**config.mk**
```make
export PLATFORM = ihp-sg13g2
export DESIGN_NAME = sisc_mc_core
export DESIGN_NICKNAME = d
export VERILOG_FILES = /design/src/rtl/sisc_mc_core.sv
export SDC_FILE = /design/constraint.sdc
export NUM_CORES = 2
export LEC_CHECK = 0
export ABC_AREA = 1
export BUFFER_PORTS_ARGS = -buffer_cell sg13g2_buf_2
export CAP_MARGIN = 20
export CORE_ASPECT_RATIO = 1.25
export CORE_MARGIN = 20
export CORE_UTILIZATION = 42
export DETAILED_ROUTE_END_ITERATION = 10
export GPL_ROUTABILITY_DRIVEN = 0
export PLACE_DENSITY = 0.6
export SLEW_MARGIN = 20
export SYNTH_ARGS = -nofsm -noshare
export SYNTH_HDL_FRONTEND = slang
export SYNTH_SLANG_ARGS = --single-unit
```
**constraint.sdc**
```tcl
create_clock -name clk -period 14.58 [get_ports clk]
set_input_delay 0.729 -clock clk [delete_from_list [all_inputs] [get_ports clk]]
set_output_delay 0.729 -clock clk [all_outputs]
set_load 0.02 [all_outputs]
```
**src/rtl/sisc_mc_core.sv**
```systemverilog
// sisc_mc_core: multi-cycle SISC core (decode FSM, register file, ALU, status).
// One instruction is accepted through a valid/ready handshake and then runs
// through DECODE, EXECUTE and WRITEBACK before the core returns to IDLE.
module sisc_mc_core #(
    parameter int DWIDTH = 32,
    parameter int NREGS  = 16
) (
    input  logic              clk,
    input  logic              rst_f,
    input  logic [31:0]       ir,
    input  logic              ir_valid,
    output logic              ir_ready,
    output logic              done,
    output logic              halted,
    output logic              illegal,
    output logic [3:0]        stat,
    input  logic [3:0]        dbg_addr,
    output logic [DWIDTH-1:0] dbg_data
);

    localparam int SHW = $clog2(DWIDTH);
    localparam int MSB = DWIDTH - 1;

    typedef enum logic [2:0] {
        S_IDLE,
        S_DECODE,
        S_EXECUTE,
        S_WRITEBACK,
        S_HALTED
    } state_t;

    state_t            state_q;
    logic [31:0]       ir_q;
    logic              ir_ready_q, done_q, halted_q, illegal_q;
    logic              legal_q, alu_q, wr_q;
    // Sized for the full 4-bit index; entries at or above NREGS are never written.
    logic [DWIDTH-1:0] regs_q [16];
    logic [DWIDTH-1:0] a_q, b_q, res_q;
    logic [3:0]        flags_q, stat_q;

    logic [3:0]        op, fn, rd, rs, rt;
    logic              is_alu;
    logic [DWIDTH-1:0] imm_ext, rs_val, rt_val;
    logic [SHW-1:0]    sh;
    logic [DWIDTH:0]   sum, diff, shl;
    logic [DWIDTH-1:0] alu_res_d;
    logic              c_d, v_d;
    logic [3:0]        flags_d;

    assign op      = ir_q[31:28];
    assign fn      = ir_q[27:24];
    assign rd      = ir_q[23:20];
    assign rs      = ir_q[19:16];
    assign rt      = ir_q[15:12];
    assign imm_ext = DWIDTH'(signed'(ir_q[15:0]));
    assign is_alu  = ((op == 4'd1) || (op == 4'd2)) && (fn <= 4'd9);
    assign sh      = b_q[SHW-1:0];

    assign ir_ready = ir_ready_q;
    assign done     = done_q;
    assign halted   = halted_q;
    assign illegal  = illegal_q;
    assign stat     = stat_q;

    // R0 and indices beyond the implemented range behave as constant zero.
    function automatic logic idx_ok(input logic [3:0] idx);
        return (idx != 4'd0) && (int'(idx) < NREGS);
    endfunction

    // Register file read ports: two operand ports plus the debug port.
    always_comb begin
        rs_val   = idx_ok(rs) ? regs_q[rs] : '0;
        rt_val   = idx_ok(rt) ? regs_q[rt] : '0;
        dbg_data = idx_ok(dbg_addr) ? regs_q[dbg_addr] : '0;
    end

    // ALU: result and {C,V,N,Z} from the latched operands.
    always_comb begin
        sum       = {1'b0, a_q} + {1'b0, b_q};
        diff      = {1'b0, a_q} - {1'b0, b_q};
        shl       = {1'b0, a_q} << sh;
        alu_res_d = '0;
        c_d       = 1'b0;
        v_d       = 1'b0;
        case (fn)
            4'd0: begin
                alu_res_d = sum[MSB:0];
                c_d       = sum[DWIDTH];
                v_d       = (a_q[MSB] == b_q[MSB]) && (alu_res_d[MSB] != a_q[MSB]);
            end
            4'd1, 4'd9: begin
                alu_res_d = diff[MSB:0];
                c_d       = ~diff[DWIDTH];
                v_d       = (a_q[MSB] != b_q[MSB]) && (alu_res_d[MSB] != a_q[MSB]);
            end
            4'd2: alu_res_d = a_q & b_q;
            4'd3: alu_res_d = a_q | b_q;
            4'd4: alu_res_d = a_q ^ b_q;
            4'd5: alu_res_d = ~a_q;
            4'd6: begin
                alu_res_d = shl[MSB:0];
                c_d       = shl[DWIDTH];
            end
            4'd7: alu_res_d = a_q >> sh;
            4'd8: alu_res_d = DWIDTH'($signed(a_q) >>> sh);
            default: ;
        endcase
        flags_d = {c_d, v_d, alu_res_d[MSB], (alu_res_d == '0)};
    end

    // Control FSM with registered handshake and status outputs.
    always_ff @(posedge clk or posedge rst_f) begin
        if (rst_f) begin
            state_q    <= S_IDLE;
            ir_q       <= '0;
            ir_ready_q <= 1'b1;
            done_q     <= 1'b0;
            halted_q   <= 1'b0;
            illegal_q  <= 1'b0;
            legal_q    <= 1'b0;
            alu_q      <= 1'b0;
            wr_q       <= 1'b0;
        end else begin
            done_q    <= 1'b0;
            illegal_q <= 1'b0;
            case (state_q)
                S_IDLE: begin
                    if (ir_valid) begin
                        ir_q       <= ir;
                        ir_ready_q <= 1'b0;
                        state_q    <= S_DECODE;
                    end
                end
                S_DECODE: begin
                    legal_q <= is_alu || (op == 4'd0) || (op == 4'd15);
                    alu_q   <= is_alu;
                    wr_q    <= is_alu && (fn != 4'd9);
                    state_q <= S_EXECUTE;
                end
                S_EXECUTE: begin
                    done_q    <= 1'b1;
                    illegal_q <= ~legal_q;
                    state_q   <= S_WRITEBACK;
                end
                S_WRITEBACK: begin
                    if (op == 4'd15) begin
                        halted_q <= 1'b1;
                        state_q  <= S_HALTED;
                    end else begin
                        ir_ready_q <= 1'b1;
                        state_q    <= S_IDLE;
                    end
                end
                S_HALTED: state_q <= S_HALTED;
                default:  state_q <= S_IDLE;
            endcase
        end
    end

    // Datapath: operand latch, ALU result capture, register and status writeback.
    always_ff @(posedge clk or posedge rst_f) begin
        if (rst_f) begin
            for (int unsigned i = 0; i < 16; i++) regs_q[i] <= '0;
            a_q     <= '0;
            b_q     <= '0;
            res_q   <= '0;
            flags_q <= '0;
            stat_q  <= '0;
        end else begin
            case (state_q)
                S_DECODE: begin
                    a_q <= rs_val;
                    b_q <= (op == 4'd2) ? imm_ext : rt_val;
                end
                S_EXECUTE: begin
                    res_q   <= alu_res_d;
                    flags_q <= flags_d;
                end
                S_WRITEBACK: begin
                    if (wr_q && idx_ok(rd)) regs_q[rd] <= res_q;
                    if (alu_q) stat_q <= flags_q;
                end
                default: ;
            endcase
        end
    end

endmodule
```
==> out/qor.yml <==
synth_comb_area_leader: "compound AO/OA/AOI/OAI gates"
h-tree-depth: 4
cts_tree: "built"
synth_compound_area_share_pct: 29.2
leakage_nw: 6670
grt_pass1_wl_um: 351000
slew_headroom_pct: 70.7
clockBufferDepth: 3
cp.arrival_ns: 4.42
utilization_pct: 45.4
yosys_warnings: 1
cts_sinks: 625
via_per_inst: 7.25
syn_area_per_cell_um2: 12.3
hold_viol: 0
cp.required_ns: 14.82
root_buffer: "buf_16"
drv_fanout: 1
yosys_register_bits: 625
final.min_clock_period_ns: 4.18
period_share_pct: 28.7
violations: "fanout limit"
final_cells: 6675
start_util_pct: 42.6
dr.pass1.iters: 5
drt-initial-drc-count: 4175
synth_area_leaders: "dfrbpq_1 39%, o21ai_1 14%, nand2_1 11%"
first_global_vias: 44700
cp-start-kind: "flip-flop"
critPathTopFamily: "simple AND/OR/NAND/NOR gates"
synth.largest_area_cell: "dfrbpq_1"
fin_worst_skew_ns: 0.0216
io_pins: 79
holdWs_ns: 0.272
nets: 6713
cts_buffers: 96
n_tap_cell: 0
die_y_um: 526
cp_max_fo: 8
post_cts_resize_count: 0
critPathBufInv: 6
timing.final.ws_setup_ns: 10.40
drt-total-wl_um: 246000
hpwlAfterDp_um: 200000
area_growth_pct: 6.65
clkSlewWorstSetupHoldPaths_ns: 0.02
maxSlewViolCount: 0
die_w_um: 429
worst_path_largest_cell_delay_ns: 0.24
drt_drc_violations_left: 0
place_ws_ns: 10.57
crit_slowest_cell: "buf_1"
wire_per_inst_um: 36.8
tightest_slew_ns: 0.736
dp_cells: 6576
track_usage_pct: 13.6
hp-class: "reg -> reg"
grt_max_degree: 17
synth-simple-area-share_pct: 20.0
drive_above_1_share_pct: 4.01
antenna_cells: 0
syn-num-nets: 6498
overflow: 0
die_area_mm2: 0.226
fp-row-count: 127
powerDensity_mw_per_mm2: 91.0
core_mm2: 0.186
synthMuxAreaShare_pct: 1.14
yosysSeqAreaShare_pct: 38.6
antenna_found_initial: 0
clk_latency_ns: 0.37
hold_buffers: 0
vdd_drop_max_uv: 5540
synth.distinct_cells: 34
status: "finished with violations"
end_kind: "flip-flop"
drtAntennaViolNets: 0
netlist_area_mm2: 0.0794
syn-instance-count: 6459
postCtsSetupRepairBufs: 0
cap_violations: 0
finalSetupViolCount: 0
vias: 48400
yosys.area.top_type_share_pct: 38.6
tns_ns: 0
fmax_mhz: 239
criticalPathCategory: "reg -> reg"
crit_top_cell: "nor2_1"
synth_xor_area_share_pct: 0.219
port_buffers: 78
rsz0062_at_grt: "no"
-- metal layers --
metal,global-route usage [%],wire length (um)
Metal4,2.15,28600
Metal2,32.2,110000
Metal3,21.3,106000
Metal5,0,432
-- cell usage in the layout (no fill, tap or decap), types with 71 or more instances in the layout --
master    count
a21oi_1     923
a22oi_1     258
buf_1       826
buf_16       98
buf_2        78
dfrbpq_1    625
inv_1       507
nand2_1    1163
nand2_2      71
nand2b_1     76
nand3_1     305
nor2_1      305
o21ai_1    1187
-- state kept, by name, summed over array words and instances, names as in the netlist, 3 cells and up --
signal	count
a_q	32
b_q	32
flags_q	4
ir_q	32
regs_q	480
res_q	31
stat	4
state_q	3
-- where the power goes --
| part | internal [mW] | switching, mW | total (mW) |
|---|---|---|---|
| registers | 2.81 | 0.218 | 3.02 |
| clock network | 0.976 | 0.543 | 1.52 |
| logic | 0.885 | 2.27 | 3.16 |
| total | 4.67 | 3.03 | 7.71 |
-- cells in the mapped netlist, drive strengths merged --
library cell  instances
mux2                 50
nor3                 24
nand4                12
a221oi               27
and2                  8
nor4                 10
nor2b                15
buf                 787
nand3               305
o21ai              1187
or2                   1
xor2                  2
xnor2                10
nand2              1234
and3                  6
nor2                318
dfrbpq              625
a21oi               925
a21o                 63
nand2b               77
inv                 509
nand3b                6
a22oi               258
-- area by class of cell --
| type | instances | area (um^2) |
|---|---|---|
| clock buffer | 98 | 4450 |
| clock inverter | 1 | 5.44 |
| fill | 11700 | 102000 |
| inverter | 509 | 2780 |
| multi-input combinational | 4538 | 40100 |
| sequential | 625 | 30600 |
| timing repair buffer | 904 | 6700 |
-- cell families (layout without fill, tap and decap cells) --
kind of cell / after synthesis / in the layout
AOI/OAI and AO/OA: 2460 / 2460
and+or+nand+nor: 2016 / 2016
buffers and inverters: 1296 / 1512
DFF: 625 / 625
muxes: 50 / 50
xor gates and xnor gates: 12 / 12
-- path summary, 6_finish.rpt --
path	slack, ns	cells past startpoint	start	to
max	10.40	38	b_q[1]	flags_q[0]
min	0.27	1	legal_q	illegal
max reg2reg	10.40	38	b_q[1]	flags_q[0]
min reg2reg	0.27	1	legal_q	illegal
max in group asynchronous	11.95	10	rst_f	regs_q[14]
min in group asynchronous	0.67	2	rst_f	regs_q[218]
-- per-stage QoR --
step | cell area, um^2 | power, mW
after floorplan | 79400 | 5.06
after global placement | 80200 | 6.08
after detailed placement | 80200 | 6.10
after CTS | 84700 | 7.63
after global routing | 84700 | 8.08
final | 84700 | 7.71
No activity file was read; power rests on OpenSTA's default activity.
